===== src/rtl/cpu_pkg.sv =====
// Shared CPU writeback types: architectural register/data widths and the
// {rd, data} write request carried from producers to the register file.
package cpu_pkg;

  localparam int D_WIDTH  = 32;
  localparam int N_REGS   = 32;
  localparam int REG_L2   = $clog2(N_REGS);
  localparam int REG_ZERO = 0;

  typedef struct packed {
    logic [REG_L2-1:0]  rd;
    logic [D_WIDTH-1:0] data;
  } wb_req_t;

endpackage


===== src/rtl/rf_wb_arb_if.sv =====
// Writeback bus: ALU and LSU result handshakes plus the register-file write port.
// master = producers/register file side, slave = the writeback arbiter.
interface rf_wb_arb_if #(
  parameter int D_WIDTH    = cpu_pkg::D_WIDTH,
  parameter int REG_L2     = cpu_pkg::REG_L2,
  parameter int FIFO_DEPTH = 4
);

  localparam int CW = $clog2(FIFO_DEPTH) + 1;

  logic               alu_valid;
  logic               alu_ready;
  logic [REG_L2-1:0]  alu_rd;
  logic [D_WIDTH-1:0] alu_data;
  logic               lsu_valid;
  logic               lsu_ready;
  logic [REG_L2-1:0]  lsu_rd;
  logic [D_WIDTH-1:0] lsu_data;
  logic               we;
  logic [REG_L2-1:0]  w_addr;
  logic [D_WIDTH-1:0] w_data;
  logic [CW-1:0]      fifo_count;

  modport master (
    output alu_valid, alu_rd, alu_data, lsu_valid, lsu_rd, lsu_data,
    input  alu_ready, lsu_ready, we, w_addr, w_data, fifo_count
  );

  modport slave (
    input  alu_valid, alu_rd, alu_data, lsu_valid, lsu_rd, lsu_data,
    output alu_ready, lsu_ready, we, w_addr, w_data, fifo_count
  );

endinterface


===== src/rtl/rf_wb_arb_fifo.sv =====
// Circular buffer of writeback requests: registered count, head visible combinationally.
// Push is ignored when full and pop when empty; push+pop together leaves the count unchanged.
module wb_fifo
  import cpu_pkg::*;
#(
  parameter int  DEPTH = 4,
  parameter type T     = wb_req_t
) (
  input  logic                   clk,
  input  logic                   rst,
  input  logic                   push,
  input  T                       push_data,
  input  logic                   pop,
  output T                       head,
  output logic                   full,
  output logic                   empty,
  output logic [$clog2(DEPTH):0] count
);

  localparam int PW = $clog2(DEPTH);
  localparam int CW = PW + 1;

  T              mem [DEPTH];
  logic [PW-1:0] wr_ptr;
  logic [PW-1:0] rd_ptr;
  logic          do_push;
  logic          do_pop;

  assign full    = (count == CW'(DEPTH));
  assign empty   = (count == '0);
  assign do_push = push && !full;
  assign do_pop  = pop && !empty;
  assign head    = mem[rd_ptr];

  // DEPTH is a power of two, so pointer overflow is the modulo wrap.
  always_ff @(posedge clk or posedge rst) begin
    if (rst) begin
      wr_ptr <= '0;
      rd_ptr <= '0;
      count  <= '0;
    end else begin
      if (do_push) wr_ptr <= wr_ptr + 1'b1;
      if (do_pop)  rd_ptr <= rd_ptr + 1'b1;
      case ({do_push, do_pop})
        2'b10:   count <= count + 1'b1;
        2'b01:   count <= count - 1'b1;
        default: count <= count;
      endcase
    end
  end

  always_ff @(posedge clk) begin
    if (do_push) mem[wr_ptr] <= push_data;
  end

endmodule


===== src/rtl/rf_wb_arb.sv =====
// Writeback arbiter: ALU (1-cycle) and FIFO-buffered LSU (2-cycle min) share one registered RF write port;
// ALU wins unless the FIFO is full, both readys drop only when full. RF_WB_FWD_EN adds an empty-FIFO LSU bypass.
module rf_wb_arb
  import cpu_pkg::*;
#(
  parameter int D_WIDTH    = cpu_pkg::D_WIDTH,
  parameter int N_REGS     = cpu_pkg::N_REGS,
  parameter int REG_L2     = $clog2(N_REGS),
  parameter int FIFO_DEPTH = 4
) (
  input  logic       clk,
  input  logic       rst,
  rf_wb_arb_if.slave bus
);

  localparam int CW = $clog2(FIFO_DEPTH) + 1;

  // Same layout as wb_req_t, sized from this instance's parameters.
  typedef struct packed {
    logic [REG_L2-1:0]  rd;
    logic [D_WIDTH-1:0] data;
  } req_t;

  req_t          alu_req;
  req_t          lsu_req;
  req_t          head;
  req_t          win;
  logic          fifo_full;
  logic          fifo_empty;
  logic          push;
  logic          pop;
  logic          slot;
  logic          byp;
  logic [CW-1:0] count;

  assign alu_req        = {bus.alu_rd, bus.alu_data};
  assign lsu_req        = {bus.lsu_rd, bus.lsu_data};
  assign bus.alu_ready  = !fifo_full;
  assign bus.lsu_ready  = !fifo_full;
  assign bus.fifo_count = count;

`ifdef RF_WB_FWD_EN
  assign byp = fifo_empty && !bus.alu_valid && bus.lsu_valid;
`else
  assign byp = 1'b0;
`endif

  assign push = bus.lsu_valid && !fifo_full && !byp;

  // A full FIFO must drain to restore LSU acceptance, so it outranks the ALU.
  always_comb begin
    pop  = 1'b0;
    slot = 1'b0;
    win  = head;
    if (fifo_full) begin
      pop  = 1'b1;
      slot = 1'b1;
    end else if (bus.alu_valid) begin
      slot = 1'b1;
      win  = alu_req;
    end else if (!fifo_empty) begin
      pop  = 1'b1;
      slot = 1'b1;
    end else if (byp) begin
      slot = 1'b1;
      win  = lsu_req;
    end
  end

  wb_fifo #(
    .DEPTH (FIFO_DEPTH),
    .T     (req_t)
  ) u_fifo (
    .clk       (clk),
    .rst       (rst),
    .push      (push),
    .push_data (lsu_req),
    .pop       (pop),
    .head      (head),
    .full      (fifo_full),
    .empty     (fifo_empty),
    .count     (count)
  );

  // rd==0 results still take the slot and update addr/data; only we is masked.
  always_ff @(posedge clk or posedge rst) begin
    if (rst) begin
      bus.we     <= 1'b0;
      bus.w_addr <= '0;
      bus.w_data <= '0;
    end else if (slot) begin
      bus.we     <= (win.rd != REG_L2'(REG_ZERO));
      bus.w_addr <= win.rd;
      bus.w_data <= win.data;
    end else begin
      bus.we     <= 1'b0;
    end
  end

endmodule


===== src/flat_wrapper.sv =====
// flat-port wrapper written by rule: the top's interface ports become plain ports
module rf_wb_arb_flat import cpu_pkg::*;
#(
  parameter int D_WIDTH    = cpu_pkg::D_WIDTH,
  parameter int N_REGS     = cpu_pkg::N_REGS,
  parameter int REG_L2     = $clog2(N_REGS),
  parameter int FIFO_DEPTH = 4
)
  (clk, rst, bus_alu_valid, bus_alu_rd, bus_alu_data, bus_lsu_valid, bus_lsu_rd, bus_lsu_data, bus_alu_ready, bus_lsu_ready, bus_we, bus_w_addr, bus_w_data, bus_fifo_count);
  rf_wb_arb_if #(.D_WIDTH(D_WIDTH), .REG_L2(REG_L2), .FIFO_DEPTH(FIFO_DEPTH)) bus_i ();
  input  logic clk;
  input  logic rst;
  input wire logic [$bits(bus_i.alu_valid)-1:0] bus_alu_valid;
  input wire logic [$bits(bus_i.alu_rd)-1:0] bus_alu_rd;
  input wire logic [$bits(bus_i.alu_data)-1:0] bus_alu_data;
  input wire logic [$bits(bus_i.lsu_valid)-1:0] bus_lsu_valid;
  input wire logic [$bits(bus_i.lsu_rd)-1:0] bus_lsu_rd;
  input wire logic [$bits(bus_i.lsu_data)-1:0] bus_lsu_data;
  output wire logic [$bits(bus_i.alu_ready)-1:0] bus_alu_ready;
  output wire logic [$bits(bus_i.lsu_ready)-1:0] bus_lsu_ready;
  output wire logic [$bits(bus_i.we)-1:0] bus_we;
  output wire logic [$bits(bus_i.w_addr)-1:0] bus_w_addr;
  output wire logic [$bits(bus_i.w_data)-1:0] bus_w_data;
  output wire logic [$bits(bus_i.fifo_count)-1:0] bus_fifo_count;
  assign bus_i.alu_valid = bus_alu_valid;
  assign bus_i.alu_rd = bus_alu_rd;
  assign bus_i.alu_data = bus_alu_data;
  assign bus_i.lsu_valid = bus_lsu_valid;
  assign bus_i.lsu_rd = bus_lsu_rd;
  assign bus_i.lsu_data = bus_lsu_data;
  assign bus_alu_ready = bus_i.alu_ready;
  assign bus_lsu_ready = bus_i.lsu_ready;
  assign bus_we = bus_i.we;
  assign bus_w_addr = bus_i.w_addr;
  assign bus_w_data = bus_i.w_data;
  assign bus_fifo_count = bus_i.fifo_count;
  rf_wb_arb #(.D_WIDTH(D_WIDTH), .N_REGS(N_REGS), .REG_L2(REG_L2), .FIFO_DEPTH(FIFO_DEPTH)) u_core (.clk(clk), .rst(rst), .bus(bus_i));
endmodule

===== config.mk =====
export PLATFORM = ihp-sg13g2
export DESIGN_NAME = rf_wb_arb_flat
export DESIGN_NICKNAME = d
export VERILOG_FILES = /design/src/rtl/cpu_pkg.sv /design/src/rtl/rf_wb_arb_if.sv /design/src/rtl/rf_wb_arb_fifo.sv /design/src/rtl/rf_wb_arb.sv /design/src/flat_wrapper.sv
export SDC_FILE = /design/constraint.sdc
export NUM_CORES = 1
export LEC_CHECK = 0
export ABC_AREA = 0
export BUFFER_PORTS_ARGS = -buffer_cell sg13g2_buf_2
export CAP_MARGIN = 10
export CORE_MARGIN = 35
export CORE_UTILIZATION = 25
export CTS_BUF_LIST = sg13g2_buf_16
export DETAILED_ROUTE_END_ITERATION = 16
export SKIP_LAST_GASP = 1
export SYNTH_ARGS = -nofsm -noshare
export SYNTH_HDL_FRONTEND = slang
export SYNTH_SLANG_ARGS = --single-unit

===== constraint.sdc =====
create_clock -name clk -period 1.45 [get_ports clk]
set_clock_uncertainty 0.1 [all_clocks]
set_input_delay 0 -clock clk [delete_from_list [all_inputs] [get_ports clk]]
set_output_delay 0 -clock clk [all_outputs]
set_load 0.01 [all_outputs]

After elaboration in Yosys (flattened, before gate mapping) --
Memories as Yosys holds them, arrays and structs flattened. Index checks and enable logic that the tools add are counted.
Word-level totals: bits in registers 45, bits in latches 0, RAM bits 148, ROM bits 0, input bits 78, word-level logic and storage cells 33, memories 1
Memories:
- u_core.u_fifo.mem | depth 4, width 37, read ports 1, clocked after Yosys merged registers in 0, wr ports 1, RTL line rf_wb_arb_fifo.sv:23 | T mem [DEPTH];
Cells by class: $add $sub $neg 4, multipliers 0, divide/modulo/power cells 0, $lt $le $gt $ge 0, equal/unequal tests 3, shift operators 0, muxes and demuxes 11, bitwise gates (word level) 0, reduce and logical (&&, ||, !) cells 8
Operators by type and width (number):
- $mux 37 | 2
- $mux 1 | 8
- $pmux 3 s2 | 1
- $reduce_bool 5->1 | 1
- $add 2x1->2 const B | 2
- $add 3x1->3 const B | 1
- $eq 3x3->1 const B | 1
- $logic_and 1x1->1 | 3
- $logic_not 3->1 | 1
- $sub 3x1->3 const B | 1
- $eq 2x1->1 const B | 1
- $eq 2x2->1 const B | 1
- $logic_not 1->1 | 2
- $reduce_bool 2->1 | 1

Depth between registers and ports, before layout --
Gate-level depths: netlist of run 1.
word-level depth 7, depth in mapped cells 11, mapped depth without buffers 6

By module --
From an unflattened synthesis of run 1, not the netlist that was laid out.
Unflattened totals: cells, all modules 592, area, all modules 16146.8 µm²
By module, submodules not included:
- wb_fifo | instances 1, cells an instance 408, area an instance 12798.8 µm², seq. area each 7593.3 µm²
- rf_wb_arb | instances 1, cells an instance 184, area an instance 3348.0 µm², seq. area each 1861.6 µm²

Least setup slack after synthesis of run 1 --
OpenSTA, ideal clock, no wires.
path type flip-flop to flip-flop, start point register u_core.u_fifo.count[1], end point memory u_core.u_fifo.mem[1][10] in the netlist's numbering, setup time 0.122 ns, arrival time 1.196 ns, path slack 0.033 ns, stages on the path, launching flop included 12, path buffers 5, period minus slack after synthesis 1.417 ns, path through dfrbpq_1 -> buf_8 -> or2_1 -> buf_8 -> nor2_2 -> buf_4 -> inv_4 -> nand3_1 -> nor2_1 -> buf_8 -> buf_8 -> mux2_1
Between the ends: word-level cells in the longest chain between the ends 6
Ends and longest elaborated chain:
- start: declaration | RTL line rf_wb_arb_fifo.sv:17 | output logic [$clog2(DEPTH):0] count
- start signal: assignment | RTL line rf_wb_arb_fifo.sv:45 | 2'b10: count <= count + 1'b1;
- start signal: assignment | RTL line rf_wb_arb_fifo.sv:46 | 2'b01: count <= count - 1'b1;
- start signal: assignment | RTL line rf_wb_arb_fifo.sv:47 | default: count <= count;
- $eq 3x3->1 (*) | RTL line rf_wb_arb_fifo.sv:29 | assign full = (count == CW'(DEPTH));
- $logic_not 1->1 (*)
- via bus_alu_ready | RTL line flat_wrapper.sv:19 | output wire logic [$bits(bus_i.alu_ready)-1:0] bus_alu_ready;
- $logic_and 1x1->1 | RTL line rf_wb_arb.sv:48 | assign push = bus.lsu_valid && !fifo_full && !byp;
- $logic_and 1x1->1 (*) | RTL line rf_wb_arb_fifo.sv:31 | assign do_push = push && !full;
- $mux 1 (*) | RTL line rf_wb_arb_fifo.sv:53 | if (do_push) mem[wr_ptr] <= push_data;
- $mux 1 (implied by the code) (*) | RTL line rf_wb_arb_fifo.sv:53
- end: declaration | RTL line rf_wb_arb_fifo.sv:23
Mark *: on every way through the listed nets, which the timed path passes. The rest lies on a longest branch.

Worst setup path in the final report of run 1 --
start point register u_core.u_fifo.count[0], end point register, netlist name u_core.bus.we
Between the ends: word-level cells in the longest chain between the ends 5
Ends and longest elaborated chain:
- $logic_not 3->1 | RTL line rf_wb_arb_fifo.sv:30 | assign empty = (count == '0);
- $mux 1 | RTL line rf_wb_arb.sv:61 | end else if (!fifo_empty) begin
- $mux 1 | RTL line rf_wb_arb.sv:58 | end else if (bus.alu_valid) begin
- $mux 1 | RTL line rf_wb_arb.sv:55 | if (fifo_full) begin
- $mux 1 (*) | RTL line rf_wb_arb.sv:91 | end else if (slot) begin
Mark *: on every way between the ends. The rest lies on a longest branch, timed or not. A chain may end at the register's enable or synchronous reset.

==> results of run 1 <==
[state kept, by name (all words and copies together), names as in the netlist]
name	flops
u_core.bus.we	1
u_core.bus.w_addr	5
u_core.u_fifo.count	3
u_core.u_fifo.rd_ptr	2
u_core.u_fifo.mem	148
u_core.u_fifo.wr_ptr	2
u_core.bus.w_data	32
[cells in the final DEF, fill, tap and decap left out]
cell type and instances:
dfrbpq_1 193, mux2_1 189, tiehi 148, buf_2 139, dlygate4sd3_1 76, buf_16 49, buf_1 45, mux4_1 37
o21ai_1 36, a22oi_1 35, nand2_1 35, a21o_1 33, buf_4 16, buf_8 12, inv_1 6, nor2_1 4
a21oi_1 3, xnor2_1 3, nand3_1 3, xor2_1 3, or2_1 2, nor2_2 2, nor3_2 2, and2_1 1
inv_4 1, nor3_1 1, nor4_2 1, nand2_2 1, nand2b_1 1
[cell type report]
| cell class | instances | area [um2] |
|---|---|---|
| clock buffer | 49 | 2220 |
| clock inverter | 1 | 5.44 |
| fill | 4025 | 42900 |
| inverter | 6 | 38.1 |
| multi-input combinational | 392 | 6520 |
| sequential | 193 | 9450 |
| tie | 148 | 1070 |
| timing repair buffer | 288 | 3340 |
[timing repair]
action                                  CTS  global route
pin swaps                                 0             0
resized for setup                         1            10
endpoints found under the setup margin    3            87
cloned                                    0             0
hold buffers                             76             0
hold endpoints to repair                193             0
[metal layers]
metal | global-route usage (%) | vias to the layer above | part of all wire, %
Metal1 | - | 3304 | -
Metal2 | 10.8 | 2910 | 53
Metal3 | 7.46 | 64 | 45
Metal4 | 0.109 | 0 | 1.7
Metal5 | 0 | - | 0
[per-stage QoR]
step                TNS, ns  std cells  util, %  instance area [um2]
floorplan                 0        792        -                17800
global placement          0        951     29.2                19100
detailed placement  -0.0145        951     29.2                19100
CTS                       0       1077     34.5                22600
global route              0       1077     34.6                22700
finish                    0       1077     34.6                22700
[power by group]
group	internal (mW)	switching [mW]
clock	4.90	1.96
sequential	10.9	0.927
combinational	4.23	2.91
total	20.1	5.80
[cells by family after synthesis]
logic type                Yosys count  share of synthesized area, %
other                               1                        0.0433
and+or+nand+nor                    53                          2.47
DFF                               193                          56.5
AOI/OAI and AO/OA                 107                          6.88
buffers and inverters              59                          4.72
muxes                             226                          28.9
xor gates and xnor gates            6                         0.520
[final timing paths]
kind                                          start                        to  slack, ns  cells after the start
max                          u_core.u_fifo.count[0]             u_core.bus.we       0.12                      7
min                                             rst     u_core.bus.w_data[13]       0.04                      2
max reg2reg                  u_core.u_fifo.count[0]             u_core.bus.we       0.12                      7
min reg2reg                u_core.u_fifo.mem[3][14]  u_core.u_fifo.mem[3][14]       0.21                      1
max in group asynchronous                       rst   u_core.u_fifo.wr_ptr[0]       0.86                      4
min in group clk                   bus_lsu_data[26]  u_core.u_fifo.mem[1][26]       0.19                      3
==> results.md, run 1 <==
* Port Buf Inserts at 120
* Share of the synthesized area in the top cell type at 56.5%
* Total track usage at 4.51%
* First-pass GRT wire length at 54.4 mm
* DRT Pass-1 Iters at 4
* RSZ-0062 raised after global routing: no
* Worst-path clk slew at 0.02 ns
* DR vias/cell at 5.83
* Cell taking the most area after synthesis: dfrbpq_1
* Die Span X at 329 um
* Row count at 67
* Worst skew pair latency at 0.29 ns
* Power Density at 1140 nW/um2
* ANT nets after route at 0
* Slew HR at 89.4%
* Setup CP Type: reg2reg
* Synth Flop Type: dfrbpq_1
* DRC errors left at 0
* Max Freq at 751 MHz
* Hold WS at 0.0374 ns
* Peak VDD IR at 14.9 mV
* Status: finished, violations left
* Critical Path, Cell by Cell: or2_1 -> buf_1 -> o21ai_1 -> buf_2 -> mux2_1 -> nor4_2 -> a22oi_1
* Drt total wl at 37.3 mm
* Vias at 6278
* Metal3 WL at 16.7 mm
* Most frequent cell after synthesis: dfrbpq_1
* Largest net degree at the start of global routing at 17
* Tapcells at 0
* Metal4 routed WL at 646 um
* Final Power at 25.9 mW
* Sequential element share of the synthesized area at 56.5%
* CTS Buf Count at 49
* Critical path required time at 1.51 ns
* CTS Root Cell: buf_16
* Area Overhead vs Synth at 35.3%
* Min Tclk post-route at 1.33 ns
* # diodes at 0
* Per-cell routed wire length at 34.6 um
* Final-report max-slew violation count at 0
* Final hold violation count at 0
* Worst Tran Pin Value at 0.265 ns
* Total clock sinks at 193
* Setup bufs post-CTS at 0
* Final worst slack at 0.118 ns
* Critical Path AT at 1.39 ns
* Syn_area_per_cell at 26.0 um2
* Wl on Metal2 at 19.9 mm
* Share of layout cells above drive strength 1 at 20.7%
* Initial antenna violation count at 0
* CTS tree: built
* Post-Syn Area at 16700 um2
* Cells after Synth at 645
* Max-fanout violation count at 1
* DP HPWL at 28.5 mm
* Yosys reg bits at 193
* Setup violations, final at 0
* Unique masters post-synth at 27
* DP Worst Slack at -0.0124 ns
* HP Class: in2async
* H-tree depth at 5
* Initial Util at 25.6%
* Startpoint Class: flip-flop
* Failing checks: fanout limit
* Global route overflow at 0
* Critical path's slowest cell: mux2_1
* Longest Clk Path Bufs at 3
* Max incr delay on CP at 0.20 ns
* Vias in the first global route at 6993
* Crit Path Max Fanout at 5
* Pleak at 2870 nW
* Largest cells by area after synthesis: dfrbpq_1 56%, mux2_1 20%, mux4_1 8.4%
* Tcrit/Tclk final at 91.9%
* Iter 0 DRT Violations at 200
* Largest delay contributor family on the critical path: simple AND/OR/NAND/NOR gates
* IO Count at 121
* Nets at 1156
* Core area at 65500 um2
* Post-synth top cells: 193 x dfrbpq_1, 189 x mux2_1, 37 x mux4_1
* Global placer's final weighted congestion at 0.522
* # Max-Cap Violations at 0
* Yosys warns at 1
* Critical path buffers and inverters at 2
* Critical path capture point type: flip-flop
* Die area at 108000 um2
* Chip height at 329 um
No activity file was read; power rests on OpenSTA's default activity.
==> run 2: changes to the inputs <==
--- a/config.mk
+++ b/config.mk
@@ -10,9 +10,8 @@
 export CAP_MARGIN = 10
 export CORE_MARGIN = 35
 export CORE_UTILIZATION = 25
-export CTS_BUF_LIST = sg13g2_buf_16
+export CTS_BUF_LIST = sg13g2_buf_8
 export DETAILED_ROUTE_END_ITERATION = 16
-export SKIP_LAST_GASP = 1
 export SYNTH_ARGS = -nofsm -noshare
 export SYNTH_HDL_FRONTEND = slang
 export SYNTH_SLANG_ARGS = --single-unit
==> run 2 against run 1 <==
Against the previous run:
- the flow still finishes with violations (fanout limit)
- critical endpoint unchanged
- die area is the same
- total power shrank 11%
- first-iteration DRC count grew 14%
- hold slack gained 0.13 ns
- combinational power is essentially flat
- global-route usage is essentially flat
- cell area shrank 4.6%
- sequential share of layout area grew 2.0 points
- clock power shrank 41%
==> results.md, run 2 (synthesis results as in run 1) <==
* Worst-path clk slew at 0.03 ns (about the same)
* Die area at 108000 um2 (unchanged)
* Tcrit/Tclk final at 93.1% (+1.2 points)
* # diodes at 0 (unchanged)
* Vias at 6313 (+0.56%)
* Port Buf Inserts at 120 (unchanged)
* RSZ-0062 raised after global routing: yes
* FILL cells at 4121 (+2.4%)
* Die Span X at 329 um (unchanged)
* CTS Root Cell: buf_8
* DP HPWL at 28.5 mm (unchanged)
* Failing checks: fanout limit
* Nets at 1157 (+0.087%)
* ANT nets after route at 0 (unchanged)
* H-tree depth at 5 (unchanged)
* FF+latch area at 9450 um2 (unchanged)
* Tapcells at 0 (unchanged)
* Largest net degree at the start of global routing at 17 (unchanged)
* Longest Clk Path Bufs at 3 (unchanged)
* Critical path's slowest cell: mux2_1
* Most common cell after layout, fill and taps aside: dfrbpq_1
* # Max-Cap Violations at 0 (unchanged)
* DRC errors left at 0 (unchanged)
* Total track usage at 4.47% (-0.035 points)
* DR vias/cell at 5.86 (+0.46%)
* Max incr delay on CP at 0.20 ns (about the same)
* Number of flip-flops under the largest register name at 148 (unchanged)
* Row count at 67 (unchanged)
* Most flop-heavy register: u_core.u_fifo.mem
* Startpoint Class: flip-flop
* Share of layout cells above drive strength 1 at 20.7% (about the same)
* Critical path required time at 1.54 ns (+0.03 ns)
* Most frequent cells in the layout: 193 x dfrbpq_1, 189 x mux2_1, 148 x tiehi, 139 x buf_2, 77 x dlygate4sd3_1
* Final Power at 23.0 mW (-11%)
* DRT Pass-1 Iters at 4 (unchanged)
* First-pass GRT wire length at 54.0 mm (-0.69%)
* Reg2Reg Setup Slack at 0.10 ns (-0.02 ns)
* Initial antenna violation count at 0 (unchanged)
* Critical Path AT at 1.44 ns (+0.05 ns)
* Util after Layout at 33.0% (-1.6 points)
* Setup violations, final at 0 (unchanged)
* Global route overflow at 0 (unchanged)
* Setup CP Type: reg2reg
* Worst Tran Pin Value at 0.273 ns (+0.00832 ns)
* Worst skew pair latency at 0.32 ns (+0.03 ns)
* Final-report max-slew violation count at 0 (unchanged)
* Total clock sinks at 193 (unchanged)
* Top flop regs: u_core.u_fifo.mem x148, u_core.bus.w_data x32, u_core.bus.w_addr x5
* Per-cell routed wire length at 34.5 um (-0.26%)
* Initial Util at 25.6% (unchanged)
* HP Class: in2reg
* Global placer's final weighted congestion at 0.522 (unchanged)
* Max Freq at 741 MHz (-1.3%)
* Core area at 65500 um2 (unchanged)
* Crit Path Max Fanout at 5 (unchanged)
* Critical path capture point type: flip-flop
* Power Density at 1070 nW/um2 (-6.7%)
* CTS Buf Count at 49 (unchanged)
* Final hold violation count at 0 (unchanged)
* CTS tree: built
* Chip height at 329 um (unchanged)
* Area Overhead vs Synth at 29.0%
* Slew HR at 89.1% (-0.33 points)
* Iter 0 DRT Violations at 229 (+14%)
* Pleak at 2900 nW (+1.0%)
* Status: finished, violations left
* Peak VDD IR at 28.5 mV (+90%)
* Setup bufs post-CTS at 0 (unchanged)
* Vias in the first global route at 7007 (+0.20%)
* Max-fanout violation count at 1 (unchanged)
* Critical Path, Cell by Cell: or2_1 -> buf_1 -> o21ai_1 -> buf_2 -> mux2_1 -> nor4_2 -> a22oi_1
* Min Tclk post-route at 1.35 ns (+0.0178 ns)
* Area of the multi-input gates at 6520 um2 (unchanged)
* IO Count at 121 (unchanged)
* Drt total wl at 37.2 mm (-0.16%)
run 2: worst max-delay path: cells and delay by family (launching register included):
family | cells | cell delay [ns]
compound gates | 2 | 0.20
mux | 1 | 0.20
simple gates | 2 | 0.29
flops | 1 | 0.18
buf+inv | 2 | 0.25
run 2: power by group:
part           switching (mW)  internal (mW)  total [mW]
registers               0.928           10.9        11.9
logic                    2.91           4.23        7.14
clock network            1.55           2.48        4.03
total                    5.38           17.6        23.0
run 2: worst paths after layout:
path	start	endpoint	depth (start not counted)
max	u_core.u_fifo.count[0]	u_core.bus.we	7
min	bus_lsu_rd[3]	u_core.u_fifo.mem[2][35]	3
max reg2reg	u_core.u_fifo.count[0]	u_core.bus.we	7
min reg2reg	u_core.u_fifo.mem[3][14]	u_core.u_fifo.mem[3][14]	1
max in group asynchronous	rst	u_core.u_fifo.rd_ptr[0]	5
min in group asynchronous	rst	u_core.bus.w_data[12]	3
run 2: per-layer routing:
layer	vias to the layer above	wire length (um)	GRT usage [%]
Metal5	-	0	0
Metal4	0	595	0.121
Metal3	85	16700	7.34
Metal2	2934	19900	10.8
Metal1	3294	-	-
run 2: cell type report:
type | count | area share (%)
flip-flops and latches | 193 | 43.7
tie cells | 148 | 4.97
multi-input cells | 392 | 30.2
clock inverters | 1 | 0.0252
inverters | 6 | 0.176
clock buffers | 49 | 5.35
repair buffers | 289 | 15.5
run 2: through the flow:
stage / cells / area (um2) / setup TNS (ns) / hold slack [ns] / setup slack (ns)
after floorplan: 792 / 17800 / 0 / 0.0291 / 0.0327
after global placement: 951 / 19100 / 0 / 0.119 / 0.0309
after detailed placement: 951 / 19100 / -0.0145 / 0.120 / -0.0124
after CTS: 1078 / 21600 / 0 / 0.134 / 0.000134
after global routing: 1078 / 21600 / -0.00303 / 0.137 / -0.00303
final: 1078 / 21600 / 0 / 0.164 / 0.100
run 2: what timing repair did:
action | in CTS | in global routing
hold buffers | 77 | 0
setup endpoints to repair | 8 | 88
hold endpoints to repair | 195 | 0
gates resized for setup | 1 | 10
==> run 3: changes to the inputs <==
--- a/config.mk
+++ b/config.mk
@@ -8,10 +8,12 @@
 export ABC_AREA = 0
 export BUFFER_PORTS_ARGS = -buffer_cell sg13g2_buf_2
 export CAP_MARGIN = 10
+export CORE_ASPECT_RATIO = 1.4
 export CORE_MARGIN = 35
 export CORE_UTILIZATION = 25
 export CTS_BUF_LIST = sg13g2_buf_8
 export DETAILED_ROUTE_END_ITERATION = 16
+export PLACE_DENSITY = 0.5
 export SYNTH_ARGS = -nofsm -noshare
 export SYNTH_HDL_FRONTEND = slang
 export SYNTH_SLANG_ARGS = --single-unit
==> run 3 against run 2 <==
Against the previous run:
- non-clock buffer count is 3 lower
- worst setup slack improved by 0.0062 ns
- global-route usage increased by 0.076 points
- the run still ends with fanout limit unresolved
- largest power group unchanged
- register-to-register slack hardly changed
- sequential share of layout area increased by 0.24 points
- total power down 0.82%
- sequential cell count unchanged
==> results.md, run 3 (synthesis results as in run 1) <==
* Status: finished, violations left
* Failing checks: fanout limit
* FILL cells at 4208 (+2.1%)
* Setup violations, final at 0 (unchanged)
* Iter 0 DRT Violations at 208 (-9.2%)
* Sw Pwr at 5.26 mW (-2.3%)
* Slew HR at 89.0% (about the same)
* Top flop regs: u_core.u_fifo.mem x148, u_core.bus.w_data x32, u_core.bus.w_addr x5
* Nets at 1154 (-0.26%)
* Longest Clk Path Bufs at 3 (unchanged)
* Critical path buffers and inverters at 3 (+1)
* Final hold violation count at 0 (unchanged)
* CTS Buf Count at 49 (unchanged)
* Worst skew pair latency at 0.31 ns (about the same)
* Uppermost layer routed: Metal5
* Register-to-Register Path Depth at 8 (+1)
* DRC errors left at 0 (unchanged)
* Tapcells at 0 (unchanged)
* First-pass GRT wire length at 55.5 mm (+2.7%)
* Tcrit/Tclk final at 92.6% (-0.43 points)
* Worst-path clk slew at 0.03 ns (about the same)
* Total track usage at 4.55% (+0.076 points)
* Setup CP Type: reg2reg
* Max incr delay on CP at 0.17 ns (-0.03 ns)
* Critical Path, Cell by Cell: or2_1 -> buf_2 -> nor2_2 -> buf_2 -> buf_2 -> a22oi_1 -> o21ai_1 -> a21o_1
* Startpoint Class: flip-flop
* Sw frac at 23.0% (-0.34 points)
* IO Count at 121 (unchanged)
* Post-Layout Cell Count at 1075 (-0.28%)
* Clock power share at 17.6% (about the same)
* Min Tclk post-route at 1.34 ns (-0.00621 ns)
* Critical path required time at 1.54 ns (about the same)
* Chip height at 376 um (+14%)
* Global placer's final weighted congestion at 0.515 (-1.3%)
* Placed insts at 949 (-0.21%)
* Metal4 routed WL at 217 um (-64%)
* Setup bufs post-CTS at 0 (unchanged)
* DR vias/cell at 5.72 (-2.3%)
* Peak VDD IR at 15.9 mV (-44%)
* Share of layout cells above drive strength 1 at 20.7% (-0.035 points)
* Die Span X at 289 um (-12%)
* Initial antenna violation count at 1 (+1)
* Critical path's slowest cell: dfrbpq_1
* Metal3 WL at 18.7 mm (+12%)
* Number of flip-flops under the largest register name at 148 (unchanged)
* Final Power at 22.8 mW (-0.82%)
* Per-cell routed wire length at 35.3 um (+2.4%)
* Die area at 109000 um2 (+0.47%)
* Most flop-heavy register: u_core.u_fifo.mem
* Post-Place Cell Area at 19100 um2 (-0.31%)
* Gate power share at 30.5% (-0.5 points)
* Sequential power share at 51.9% (+0.4 points)
* Final-report max-slew violation count at 0 (unchanged)
* Area Overhead vs Synth at 28.3%
* DRT Pass-1 Iters at 4 (unchanged)
* Most frequent cells in the layout: 193 x dfrbpq_1, 189 x mux2_1, 150 x buf_2, 148 x tiehi, 76 x dlygate4sd3_1
* Most common cell after layout, fill and taps aside: dfrbpq_1
* Initial Util at 25.4% (-0.20 points)
* HP Class: in2async
* ANT nets after route at 0 (unchanged)
* # Max-Cap Violations at 0 (unchanged)
* Max-fanout violation count at 1 (unchanged)
* Pleak at 2930 nW (+1.1%)
* P_int at 17.6 mW (-0.38%)
* Power Density at 1060 nW/um2 (-0.27%)
* Largest delay contributor family on the critical path: buffers and inverters
* CTS Root Cell: buf_8
* DP HPWL at 29.6 mm (+3.8%)
* Total clock sinks at 193 (unchanged)
* Design area at 21500 um2 (-0.55%)
* CTS tree: built
* Wl on Metal2 at 19.1 mm (-4.4%)
* Critical Path Stages at 8 (+1)
* Worst r2r src: u_core.u_fifo.count[0]
* Core area at 66000 um2 (+0.79%)
* Row count at 80 (+19%)
* # diodes at 0 (unchanged)
* Port Buf Inserts at 120 (unchanged)
* Reg2Reg Setup Slack at 0.11 ns (about the same)
* Drt total wl at 38.0 mm (+2.2%)
* Hold WS at 0.0360 ns (-0.128 ns)
* Vias in the first global route at 7063 (+0.80%)
* R2R Path End: u_core.bus.w_data[30]
* Max Freq at 744 MHz (+0.46%)
* Critical path capture point type: flip-flop
* Critical Path AT at 1.44 ns (about the same)
* H-tree depth at 5 (unchanged)
* Global route overflow at 0 (unchanged)
* Most used cell, CP: buf_2
* Vias at 6150 (-2.6%)
* Largest net degree at the start of global routing at 17 (unchanged)
* Worst Tran Pin Value at 0.275 ns (+0.00179 ns)
* Crit Path Max Fanout at 8 (+3)
run 3: changes by cell type in the layout (fill, tap and decap cells not counted), sizes merged:
cell and change:
buf -2, dlygate4sd3 -1
run 3: layout make-up:
class	count	area [um2]	area share, %
clock inverters	1	5.44	0.0253
multi-input cells	392	6500	30.2
clock buffers	49	1160	5.38
tie cells	148	1070	5.00
repair buffers	286	3270	15.2
flip-flops and latches	193	9450	44.0
inverters	6	38.1	0.177
run 3: worst max path at each step:
stage | from | to | slack, ns
after CTS | u_core.u_fifo.count[0] | u_core.bus.w_data[17] | 0.01
after floorplan | u_core.u_fifo.count[1] | u_core.u_fifo.mem[1][10] | 0.03
after global placement | u_core.u_fifo.count[0] | u_core.bus.we | 0.08
final | u_core.u_fifo.count[0] | u_core.bus.w_data[30] | 0.11
after global routing | u_core.u_fifo.count[0] | u_core.bus.w_data[17] | -0.01
after detailed placement | u_core.u_fifo.count[0] | u_core.bus.w_data[15] | 0.04
run 3: worst reg2reg max path: cells and delay by family, from the launching register on:
| family | cells | stage delay [ns] |
|---|---|---|
| compound gates | 3 | 0.28 |
| buf+inv | 3 | 0.46 |
| flops | 1 | 0.17 |
| simple gates | 2 | 0.21 |
run 3: metal layers:
| metal | vias up | track usage, % |
|---|---|---|
| Metal4 | 4 | 0 |
| Metal2 | 2812 | 10.3 |
| Metal5 | - | 0 |
| Metal3 | 35 | 8.05 |
| Metal1 | 3299 | - |
run 3: timing repair:
action,in CTS,in global routing
resized for setup,0,4
hold buffers,76,0
hold endpoints to repair,191,0
endpoints found under the setup margin,0,30
run 3: power by group through the flow:
stage | registers, mW | clock network (mW) | logic [mW]
2_1_floorplan | 11.7 | 0 | 5.07
3_3_place_gp | 11.9 | 0 | 6.90
3_5_place_dp | 12.0 | 0 | 6.93
4_1_cts | 11.9 | 4.10 | 7.12
5_1_grt | 12.1 | 4.32 | 7.63
6_report | 11.9 | 4.02 | 6.97
run 3: stage by stage:
stage / setup WS [ns] / setup TNS (ns) / utilization (%)
global placement: 0.0810 / 0 / 28.9
floorplan: 0.0327 / 0 / -
detailed placement: 0.0433 / 0 / 28.9
finish: 0.107 / 0 / 32.5
CTS: 0.0122 / 0 / 32.5
global route: -0.00965 / -0.0138 / 32.5
